[src/rtl/fetch_unit.sv]
// rtl/fetch_unit.sv - instruction fetch: PC, single-outstanding imem request, instruction FIFO, redirect flush
module fetch_unit #(
  parameter int                ADDR_W   = 32,
  parameter int                DEPTH    = 2,
  parameter logic [ADDR_W-1:0] RESET_PC = '0
) (
  input  logic              clk,
  input  logic              rst_n,
  output logic              imem_req_valid,
  input  logic              imem_req_ready,
  output logic [ADDR_W-1:0] imem_req_addr,
  input  logic              imem_resp_valid,
  input  logic [31:0]       imem_resp_data,
  output logic              inst_valid,
  input  logic              inst_ready,
  output logic [31:0]       inst_data,
  output logic [ADDR_W-1:0] inst_pc,
  input  logic              redirect,
  input  logic [ADDR_W-1:0] redirect_pc
);

  localparam int               PTR_W = (DEPTH > 1) ? $clog2(DEPTH) : 1;
  localparam logic [PTR_W:0]   FULL  = (PTR_W + 1)'(DEPTH);

  logic [ADDR_W-1:0] pc_q, pc_d;
  logic [ADDR_W-1:0] resp_pc_q, resp_pc_d;
  logic              pending_q, pending_d;
  logic              drop_q, drop_d;
  logic [PTR_W-1:0]  wptr_q, wptr_d;
  logic [PTR_W-1:0]  rptr_q, rptr_d;
  logic [PTR_W:0]    count_q, count_d;
  logic [31:0]       data_q [DEPTH];
  logic [ADDR_W-1:0] pcs_q  [DEPTH];

  logic req_ok;
  logic fire;
  logic resp_fire;
  logic push;
  logic pop;

  // A redirect retracts the request in its own cycle so the new PC is presented next cycle.
  assign req_ok         = !pending_q && (count_q != FULL) && !redirect;
  assign imem_req_valid = req_ok && rst_n;
  assign imem_req_addr  = pc_q;
  assign fire           = req_ok && imem_req_ready;

  assign resp_fire = imem_resp_valid && pending_q;
  assign push      = resp_fire && !drop_q && !redirect;

  assign inst_valid = (count_q != '0);
  assign inst_data  = data_q[rptr_q];
  assign inst_pc    = pcs_q[rptr_q];
  assign pop        = inst_valid && inst_ready;

  always_comb begin
    pc_d      = pc_q;
    resp_pc_d = resp_pc_q;
    pending_d = pending_q;
    drop_d    = drop_q;
    wptr_d    = wptr_q;
    rptr_d    = rptr_q;
    count_d   = count_q;

    if (fire) begin
      pending_d = 1'b1;
      pc_d      = pc_q + ADDR_W'(1);
      resp_pc_d = pc_q;
    end

    if (resp_fire) begin
      pending_d = 1'b0;
      drop_d    = 1'b0;
    end

    if (push) wptr_d = wptr_q + PTR_W'(1);
    if (pop)  rptr_d = rptr_q + PTR_W'(1);

    case ({push, pop})
      2'b10:   count_d = count_q + (PTR_W + 1)'(1);
      2'b01:   count_d = count_q - (PTR_W + 1)'(1);
      default: count_d = count_q;
    endcase

    // Flush wins over everything except the head pop decode already took this cycle.
    // Only a response still owed after this cycle needs to be marked for discard.
    if (redirect) begin
      pc_d    = redirect_pc;
      drop_d  = pending_q && !resp_fire;
      wptr_d  = '0;
      rptr_d  = '0;
      count_d = '0;
    end
  end

  always_ff @(posedge clk or negedge rst_n) begin
    if (!rst_n) begin
      pc_q      <= RESET_PC;
      resp_pc_q <= '0;
      pending_q <= 1'b0;
      drop_q    <= 1'b0;
      wptr_q    <= '0;
      rptr_q    <= '0;
      count_q   <= '0;
      for (int i = 0; i < DEPTH; i++) begin
        data_q[i] <= '0;
        pcs_q[i]  <= '0;
      end
    end else begin
      pc_q      <= pc_d;
      resp_pc_q <= resp_pc_d;
      pending_q <= pending_d;
      drop_q    <= drop_d;
      wptr_q    <= wptr_d;
      rptr_q    <= rptr_d;
      count_q   <= count_d;
      if (push) begin
        data_q[wptr_q] <= imem_resp_data;
        pcs_q[wptr_q]  <= resp_pc_q;
      end
    end
  end

endmodule

[config.mk]
export PLATFORM = asap7
export DESIGN_NAME = fetch_unit
export DESIGN_NICKNAME = d
export VERILOG_FILES = /design/src/rtl/fetch_unit.sv
export SDC_FILE = /design/constraint.sdc
export NUM_CORES = 1
export LEC_CHECK = 0
export BUFFER_PORTS_ARGS = -buffer_cell BUFx2_ASAP7_75t_R
export CORE_MARGIN = 0.5
export CORE_UTILIZATION = 60
export CORNER = TC
export DETAILED_ROUTE_END_ITERATION = 10
export HOLD_SLACK_MARGIN = 8.0
export PLACE_DENSITY = 0.95
export SKIP_LAST_GASP = 1
export SYNTH_ARGS = -nofsm -noshare
export SYNTH_HDL_FRONTEND = slang
export SYNTH_SLANG_ARGS = --single-unit
[constraint.sdc]
# times in ps, capacitances in fF
create_clock -name clk -period 575 [get_ports clk]
set_input_delay 28.75 -clock clk [delete_from_list [all_inputs] [get_ports clk]]
set_output_delay 28.75 -clock clk [all_outputs]
set_load 1 [all_outputs]
# Yosys cells after proc, flatten, opt, wreduce, memory -nomap -nowiden
# Cells that the tools add are included.
[word_totals]
ff_bits = 198
word_cells = 67
[classes]
add_sub_neg = 5
n_lt_le_gt_ge = 3
eq_ne = 3
mux = 22
n_bitwise = 2
n_reduce_logical = 21
[ops]
columns = ["cell", "count"]
rows = [
  ["32-bit 2-to-1 mux", 9],
  ["64-bit bitwise mux", 2],
  ["32-bit by 1-bit adder with 32-bit output (second input constant)", 1],
  ["32-bit demux with 1-bit select", 1],
  ["2-bit nonzero test", 6],
  ["1-bit logical AND", 10],
  ["1-bit 2-to-1 mux", 8],
  ["2-bit greater-or-equal comparator (second input constant)", 2],
  ["1-bit logical NOT", 4],
  ["1-bit NOT with 2-bit output", 2],
  ["2-bit case mux with 2 select lines", 1],
  ["3-bit nonzero test", 1],
  ["1-bit adder (second input constant)", 2],
  ["2-bit by 1-bit adder with 2-bit output (second input constant)", 1],
  ["2-bit by 1-bit == test with 1-bit output (second input constant)", 1],
  ["2-bit == test (second input constant)", 1],
  ["2-bit by 1-bit < comparator with 1-bit output (second input constant)", 1],
  ["2-bit 2-to-1 mux", 1],
  ["2-bit != test (second input constant)", 1],
  ["2-bit by 1-bit subtractor with 2-bit output (second input constant)", 1],
]

# Depth between registers and ports, before layout
# Gate-level depths: netlist of run 1.
[logic_depth]
ltp_word = 6
mapped_depth = 7
ltp_nobuf = 5

# Worst setup path before layout of run 1
# No wires, ideal clock.
[synth_timing]
path_kind = "reg-to-reg"
from = "reg pc_q[9], in the netlist imem_req_addr[9]"
to = "reg pc_q[15], in the netlist imem_req_addr[15]"
setup_time_ps = 8.4
t_arrival_ps = 293.1
slack_ps = 273.4
stages_incl_launch_ff = 7
n_path_buf = 1
synth_period_minus_slack_ps = 301.6
path_cell_list = "DFFASRHQNx1 > OR4x1 > OR3x1 > BUFx6f > OR4x1 > OA211x2 > AO21x2"
[synth_between]
elab_chain_len = 3
[synth_rtl]
columns = ["item", "line_no", "source"]
rows = [
  ["from (decl)", "25", "logic [ADDR_W-1:0] pc_q, pc_d;"],
  ["from (signal assigned)", "109", "pc_q <= pc_d;"],
  ["32-bit by 1-bit adder with 32-bit output", "66", "pc_d = pc_q + ADDR_W'(1);"],
  ["32-bit 2-to-1 mux", "64", "if (fire) begin"],
  ["32-bit 2-to-1 mux", "86", "if (redirect) begin"],
]
# No other way between the ends. The select of a mux whose other input is x is not followed.
# A chain may end at the register's enable or synchronous reset.

# Worst setup path after layout of run 1
[layout_timing]
from = "reg pc_q[9], in the netlist imem_req_addr[9]"
to = "reg pc_q[12], in the netlist imem_req_addr[12]"
# The elaborated chain is that of the path after synthesis.

==> flow_summary.yaml, run 1 <==
min_path:
  min_from: "imem_resp_valid"
  hp-class: "in2reg"
  holdPathEnd: "pending_q"
  holdPathStages: 5
placed_design:
  io_buffers: 167
  place_congestion: 0.561
  hpwlAfterDp_mm: 1.95
  placed_area_um2: 167
sta:
  maxSlewHeadroom: 0.171
  period_needed_ps: 361
  skew_ps: 7.31
  rsz0062_at_grt: "false"
  finalCritPeriodShare: 0.627
  final-setup-viol-count: 0
  whs_ps: 10.3
  hold_viol: 0
  drv_slew: 0
  worstMarginPinSlew_ps: 265
  fin_setup_tns_ps: 0
  clock.fmax_mhz: 2770
setup_path:
  crit_type: "reg2reg"
  cp-end-kind: "flop"
  rr_startpoint: "imem_req_addr[9]"
  r2r_cells: 6
  arrival_ps: 433
  r2r_end: "imem_req_addr[12]"
  crit_required_ps: 647
  cp-start-kind: "flop"
  path_max_fanout: 11
  reg2reg_slack_ps: 214
finish:
  diodes: 0
  fillers: 973
  synthToLayoutAreaGrowth_pct: 27.5
  drive_above_1_share: 0.422
  finalNetCount: 1587
  layout_common_cells: "BUFx2 (355), DFFASRHQNx1 (198), TIEHIx1 (198)"
  final_common_cell: "BUFx2"
  finalInstanceArea_um2: 186
global_routing:
  groute.layer.m3.usage: 0.308
  grt.busiest_layer: "M2"
  grt_pass1_vias: 10483
  grt_max_degree: 135
  grt_pass1_wl_mm: 5.23
  m2_usage: 0.327
  grt_usage: 0.145
  grt.m4_usage: 0.0404
  grt_overflow_total: 0
yosys:
  netlist_instances: 997
  ys_seq_area_frac: 0.514
  synth-async-reset-ratio: 1.00
  synth.avg_cell_area_um2: 0.147
  synthDistinctLibCells: 35
  ys.flop_type: "DFFASRHQNx1"
  syn_area_um2: 146
  synthesis.yosys.warnings: 1
  synth-seq-cells: 198
clocking:
  clock-root-buffer: "BUFx4"
  cts.sinks: 198
  clock_latency_ps: 87
  cts_buffer_depth: 2
  cts_buffers: 17
  htree_num_levels: 4
  cts_tree: "done"
  clk_pin_slew_ps: 20
floorplanning:
  rows: 57
  ioPinCount: 168
  die_height_um: 16.6
  design.die.area_um2: 276
  start_util: 0.611
  core_region_area_um2: 239
  die_w_um: 16.6
route:
  routed-via-count: 11378
  drt_pre_antenna_iters: 4
  drc: 0
  ant_nets: 0
  avgViaCountPerCell: 6.92
  drtIter0Drc: 347
  wl_mm: 3.28
  detail_route.wl_per_cell_um: 1.99
pwr:
  power_leakage_nw: 131
  peakVddDrop_mv: 3.01
  power_mw: 1.35
  p_per_area_nw_per_um2: 7260
run:
  maxCapViolCount: 0
status:
  status: "completed"
[critical path, stage by stage, from the launching register on]
cell	delay, ps
DFFASRHQNx1	85
OR4x1	60
OR3x1	69
OR3x1	54
AO32x1	39
OAI21x1	14
BUFx2	24
[where the power goes]
group          internal [mW]  switching, mW
Combinational          0.270          0.193
Sequential             0.496         0.0886
Clock                  0.143          0.163
Total                  0.908          0.444
[flip-flops by register name (all words and copies together) (netlist names)]
signal         flops
count_q            2
data_q            64
drop_q             1
imem_req_addr     32
pcs_q             64
pending_q          1
resp_pc_q         32
rptr_q             1
wptr_q             1
[cell usage after synthesis (all sizes together) (5+ instances only)]
cell       count  area share
AND2          85       0.051
AND3           7      0.0042
AO21          93       0.056
AOI21         34       0.027
BUF           62       0.032
DFFASRHQN    198        0.51
INV          107       0.032
NAND2        133       0.080
NOR2          33       0.020
NOR3           5      0.0055
OA21         134       0.094
OAI21          7      0.0056
OR3           27       0.016
OR4           25       0.018
OR5            7      0.0057
XNOR2         17       0.019
[worst max path at each step]
stage	slack, ps	startpoint	cells after the start	endpoint
2_1_floorplan	273	imem_req_addr[9]	6	imem_req_addr[15]
3_3_place_gp	220	redirect	6	data_q[25]
3_5_place_dp	214	redirect	6	data_q[0]
4_1_cts	219	pending_q	4	pcs_q[39]
5_1_grt	205	pending_q	4	pcs_q[38]
6_report	214	imem_req_addr[9]	6	imem_req_addr[12]
[area by class of cell]
class / instances / area, um^2 / share of cell area
Multi-Input combinational cell: 629 / 61.7 / 0.331
Tie cell: 198 / 8.66 / 0.0465
Tap cell: 114 / 3.32 / 0.0178
Clock buffer: 18 / 3.57 / 0.0192
Timing Repair Buffer: 366 / 27.2 / 0.146
Clock inverter: 14 / 2.03 / 0.0109
Sequential cell: 198 / 75.1 / 0.403
Inverter: 107 / 4.69 / 0.0252
[cell families after synthesis]
logic type,count (synthesis),synth area share
AND/OR/NAND/NOR,325,0.202
AO/OA/AOI/OAI,286,0.200
buffers and inverters,169,0.0637
other,1,0.000299
XOR/XNOR,18,0.0202
flip-flops,198,0.514
[repair_timing]
action                    in CTS  in global routing
hold buffers                 184                  6
setup buffers                  0                  0
hold endpoints to repair     164                  6
[routing by layer]
metal | part of all wire | wire (um)
M2 | 0.29 | 961
M3 | 0.53 | 1720
M4 | 0.15 | 497
M5 | 0.029 | 94
M6 | 0 | 0
M7 | 0 | 0
[metrics by stage]
stage               cells   util  setup slack, ps
floorplan            1194      -              273
global placement     1422  0.696              220
detailed placement   1422  0.696              214
CTS                  1638  0.776              219
global route         1644  0.778              205
finish               1644  0.778              214
Power figures use the tool's default switching activity.
==> inputs of run 2 (changes only) <==
ABC_AREA = 1   (was unset)
CORE_UTILIZATION = 59   (was 60)
clock period = 360 ps   (was 575 ps; I/O delays follow)
==> run 2 against run 1 <==
  * Worst setup slack got worse by 200 ps
  * Highest routed layer unchanged
  * First-iteration DRC count fell by 15%
  * Non-clock buffer count rose by 70
  * Critical path depth fell by 2
  * Largest power group is now combinational logic
==> flow_summary.yaml, run 2 <==
min_path:
  holdPathStages: 8
  min_from: "redirect_pc[21]"
  holdPathEnd: "imem_req_addr[21]"
  hp-class: "in2reg"
global_routing:
  grt_pass1_wl_mm: 5.85
  grt_max_degree: 95
  grt_pass1_vias: 11639
  grt_overflow_total: 0
  grt_usage: 0.150
yosys:
  synth_area_leaders: "DFFASRHQNx1 (47%), NOR2x1 (13%), AO21x1 (11%), INVx1 (4.0%), NAND2x1 (4.0%)"
  synth.avg_cell_area_um2: 0.137
  synth-async-reset-ratio: 1.00
  synth_adder_area_share: 0
  synthXorXnorAreaFrac: 0.0133
  ys.flop_type: "DFFASRHQNx1"
  synthesis.yosys.warnings: 1
  synth_common_cells: "NOR2x1 (243), AO21x1 (204), DFFASRHQNx1 (198), INVx1 (146), NAND2x1 (73)"
  synth-seq-cells: 198
  synth-compound-area-share: 0.194
  synth_top_area_share: 0.473
  syn_area_um2: 159
  synth_simple_gate_area_frac: 0.231
  synthDistinctLibCells: 30
  synth_comb_area_leader: "simple AND/OR/NAND/NOR gates"
  yosysMostFrequentCell: "NOR2x1"
  netlist_instances: 1154
  synth_top_area_cell: "DFFASRHQNx1"
  ys_seq_area_frac: 0.473
clocking:
  cts.sinks: 198
  cts_tree: "done"
  cts_setup_buffers: 0
  cts_buffer_depth: 2
  htree_num_levels: 4
  cts_buffers: 17
  clock_latency_ps: 88
  clock-root-buffer: "BUFx4"
  clk_pin_slew_ps: 20
floorplanning:
  rows: 60
  ioPinCount: 168
  start_util: 0.600
  die_w_um: 17.4
  die_height_um: 17.4
  design.die.area_um2: 303
  core_region_area_um2: 264
sta:
  rsz0062_at_grt: "false"
  maxSlewHeadroom: 0.143
  fin_setup_tns_ps: 0
  period_needed_ps: 342
  finalCritPeriodShare: 0.950
  skew_ps: 7.42
  whs_ps: 12.2
  final-setup-viol-count: 0
  worstMarginPinSlew_ps: 274
  clock.fmax_mhz: 2920
  drv_slew: 0
  hold_viol: 0
finish:
  drive_above_1_share: 0.305
  multi_input_area_um2: 69.5
  regArea_um2: 75.1
  fillers: 1015
  fin_util: 0.763
  synthToLayoutAreaGrowth_pct: 27.0
  final_common_cell: "BUFx2"
  diodes: 0
  finalNetCount: 1806
  finalInstanceArea_um2: 201
  largestRegisters: "data_q x64, pcs_q x64"
  layout_common_cells: "BUFx2 (419), NOR2x1 (243), AO21x1 (204)"
run:
  maxCapViolCount: 0
route:
  drc: 0
  top_layer_used: "M5"
  wl_m3_mm: 1.97
  avgViaCountPerCell: 6.71
  wl_m4_um: 529
  drtIter0Drc: 294
  wirelength_m2_mm: 1.09
  detail_route.wl_per_cell_um: 1.97
  ant_nets: 0
  drt_pre_antenna_iters: 3
  routed-via-count: 12548
  wl_mm: 3.68
setup_path:
  crit_required_ps: 342
  arrival_ps: 324
  path_max_fanout: 64
  r2r_cells: 8
  crit_type: "reg2out"
  cp-start-kind: "flop"
  rr_startpoint: "count_q[0]"
  cp-end-kind: "output port"
  reg2reg_slack_ps: 43
  r2r_end: "imem_req_addr[14]"
status:
  status: "completed"
pwr:
  p_per_area_nw_per_um2: 14500
  power_leakage_nw: 137
  peakVddDrop_mv: 7.72
placed_design:
  placed_area_um2: 178
  hpwlAfterDp_mm: 2.19
  place_congestion: 0.544
  io_buffers: 167
==> run 2: cell count changes after synthesis, sizes merged, moves of 25 or more <==
cell   change
AND2      -79
AO21     +137
OR3       -26
OAI21     +44
OR4       -25
INV       +44
NAND2     -51
AND3      +59
OA21     -130
NOR2     +213
==> run 2: where the power goes <==
group	switching [mW]	total, mW	internal (mW)
Sequential	0.185	1.15	0.962
Combinational	0.637	1.27	0.628
Clock	0.255	0.500	0.245
==> run 2: critical path, stage by stage, from the launching register on <==
cell         delay, ps
DFFASRHQNx1         64
BUFx5               57
NOR2x1              39
AO21x1              31
BUFx2               21
==> run 2: kinds of logic after synthesis <==
group / count (synthesis)
simple gates: 406
buf+inv: 221
compound gates: 315
other cells: 1
xor+xnor: 13
flops: 198
==> run 2: area by class of cell <==
type,count,share of cell area
clock buffer,21,0.0198
clock inverter,11,0.00760
inverter,151,0.0335
multi-input combinational,734,0.345
sequential,198,0.373
tap,120,0.0174
tie,198,0.0430
timing repair buffer,436,0.161
==> run 2: worst max-delay path by stage <==
| stage | startpoint | to | slack (ps) | depth (start not counted) |
|---|---|---|---|---|
| 2_1_floorplan | imem_req_addr[1] | imem_req_addr[10] | 104 | 6 |
| 3_3_place_gp | count_q[1] | imem_req_addr[17] | 82 | 7 |
| 3_5_place_dp | count_q[1] | imem_req_addr[26] | 76 | 7 |
| 4_1_cts | rptr_q | inst_data[17] | 3 | 4 |
| 5_1_grt | rptr_q | inst_data[8] | 9 | 4 |
| 6_report | rptr_q | inst_data[8] | 18 | 4 |
==> run 2: metrics by stage <==
step	std cells	setup WS (ps)	total power, mW
after floorplan	1351	104	2.03
after global placement	1585	82.2	2.27
after detailed placement	1585	76.4	2.29
after CTS	1868	2.72	2.88
after global routing	1869	8.67	3.00
final	1869	17.9	2.91
==> run 2: what timing repair did <==
action                                  in CTS  in global routing
endpoints found under the setup margin       0                 32
hold endpoints to repair                   215                 12
resized for setup                            0                  3
hold buffers                               251                  1
==> run 2: per-layer routing <==
layer / GRT usage / vias up
M1: - / 4616
M2: 0.339 / 6728
M3: 0.329 / 1102
M4: 0.0363 / 102
M5: 0.0267 / 0
M6: 0 / 0
M7: 0 / -
==> inputs of run 3 (changes only) <==
SETUP_SLACK_MARGIN = 20.0   (was unset)
==> run 3 against run 2 <==
  * Worst hold slack barely moved
  * Highest routed layer unchanged
  * Non-clock buffer count did not move
  * Largest cell class unchanged
  * Count of clock-buffer cells in the layout did not move
==> flow_summary.yaml, run 3 (synthesis gave the netlist of run 2 again) <==
floorplanning:
  start_util: 0.600
  ioPinCount: 168
  die_height_um: 17.4
  rows: 60
  core_region_area_um2: 264
  design.die.area_um2: 303
  die_w_um: 17.4
route:
  ant_nets: 0
  wl_m4_um: 529
  detail_route.wl_per_cell_um: 1.97
  wl_m3_mm: 1.97
  drtIter0Drc: 297
  wirelength_m2_mm: 1.09
  drc: 0
  avgViaCountPerCell: 6.71
  routed-via-count: 12547
  drt_pre_antenna_iters: 3
  wl_mm: 3.68
setup_path:
  crit_type: "reg2out"
  cp-start-kind: "flop"
  critPathLaunch: "rptr_q"
  crit_required_ps: 342
  rr_startpoint: "count_q[0]"
  path_max_fanout: 64
  arrival_ps: 311
  cp-end-kind: "output port"
global_routing:
  grt_max_degree: 95
  grt_overflow_total: 0
  grt_usage: 0.150
  grt_pass1_wl_mm: 5.85
  grt_pass1_vias: 11639
sta:
  clock.fmax_mhz: 3040
  rsz0062_at_grt: "false"
  fin_setup_tns_ps: 0
  finalCritPeriodShare: 0.914
  skew_ps: 7.42
  drv_slew: 0
  maxSlewHeadroom: 0.143
  final-setup-viol-count: 0
  hold_viol: 0
  worstMarginPinSlew_ps: 274
  whs_ps: 12.1
  period_needed_ps: 329
status:
  status: "completed"
placed_design:
  io_buffers: 167
  hpwlAfterDp_mm: 2.19
  place_congestion: 0.544
clocking:
  cts.sinks: 198
  clock_latency_ps: 88
  htree_num_levels: 4
  clk_pin_slew_ps: 20
  cts_buffer_depth: 2
  cts_buffers: 17
  cts_setup_buffers: 0
  cts_tree: "done"
  clock-root-buffer: "BUFx4"
finish:
  fin_util: 0.763
  regArea_um2: 75.1
  final_common_cell: "BUFx2"
  diodes: 0
  finalNetCount: 1806
  synthToLayoutAreaGrowth_pct: 27.1
  drive_above_1_share: 0.305
  fillers: 1013
  largestRegisters: "data_q x64, pcs_q x64"
  layout_common_cells: "BUFx2 (419), NOR2x1 (243), AO21x1 (204)"
  multi_input_area_um2: 69.5
run:
  maxCapViolCount: 0
min_path:
  hp-class: "in2reg"
  min_from: "redirect_pc[21]"
pwr:
  peakVddDrop_mv: 7.71
  power_leakage_nw: 137
  p_per_area_nw_per_um2: 14500
[run 3: cell type report]
class / instances / area share
multi-input combinational: 734 / 0.345
tap: 120 / 0.0174
clock inverter: 11 / 0.00760
tie: 198 / 0.0430
inverter: 151 / 0.0335
timing repair buffer: 436 / 0.161
sequential: 198 / 0.372
clock buffer: 21 / 0.0198
[run 3: repair_timing]
item                                    in CTS  in global routing
endpoints found under the setup margin      32                 41
hold buffers                               251                  1
endpoints found under the hold margin      215                 12
resized for setup                            2                  3
[run 3: routing by layer]
layer	GRT usage	up-vias	share of wire
M1	-	4616	-
M2	0.339	6727	0.30
M3	0.329	1102	0.54
M4	0.0363	102	0.14
M5	0.0267	0	0.023
M6	0	0	0
M7	0	-	0
[run 3: report_power, final]
part	internal [mW]	leakage, nW	total [mW]	switching, mW
clock network	0.245	7.23	0.500	0.255
registers	0.962	33.3	1.15	0.185
logic	0.628	96.1	1.27	0.637
[run 3: worst paths after layout]
path,to,slack [ps],cells after the start
worst max-delay path,inst_data[23],31,4
worst min-delay path,imem_req_addr[21],12,8
worst max register to register,imem_req_addr[14],43,8
worst min register to register,pcs_q[30],69,2
max in group asynchronous,data_q[5],244,6
min in group asynchronous,imem_req_addr[16],15,6
[run 3: through the flow]
stage                     total power, mW  setup WS (ps)  cell area (um^2)  std cells
after global routing                 3.00           22.0               202       1869
after CTS                            2.88           24.0               201       1868
after floorplan                      2.03            104               167       1351
after detailed placement             2.29           76.4               178       1585
final                                2.91           30.8               202       1869
after global placement               2.27           82.2               178       1585
[run 3: worst max-delay path, stage by stage (launching register included)]
cell         delay [ps]
DFFASRHQNx1          67
BUFx6f               44
NOR2x1               33
AO21x1               29
BUFx2                21
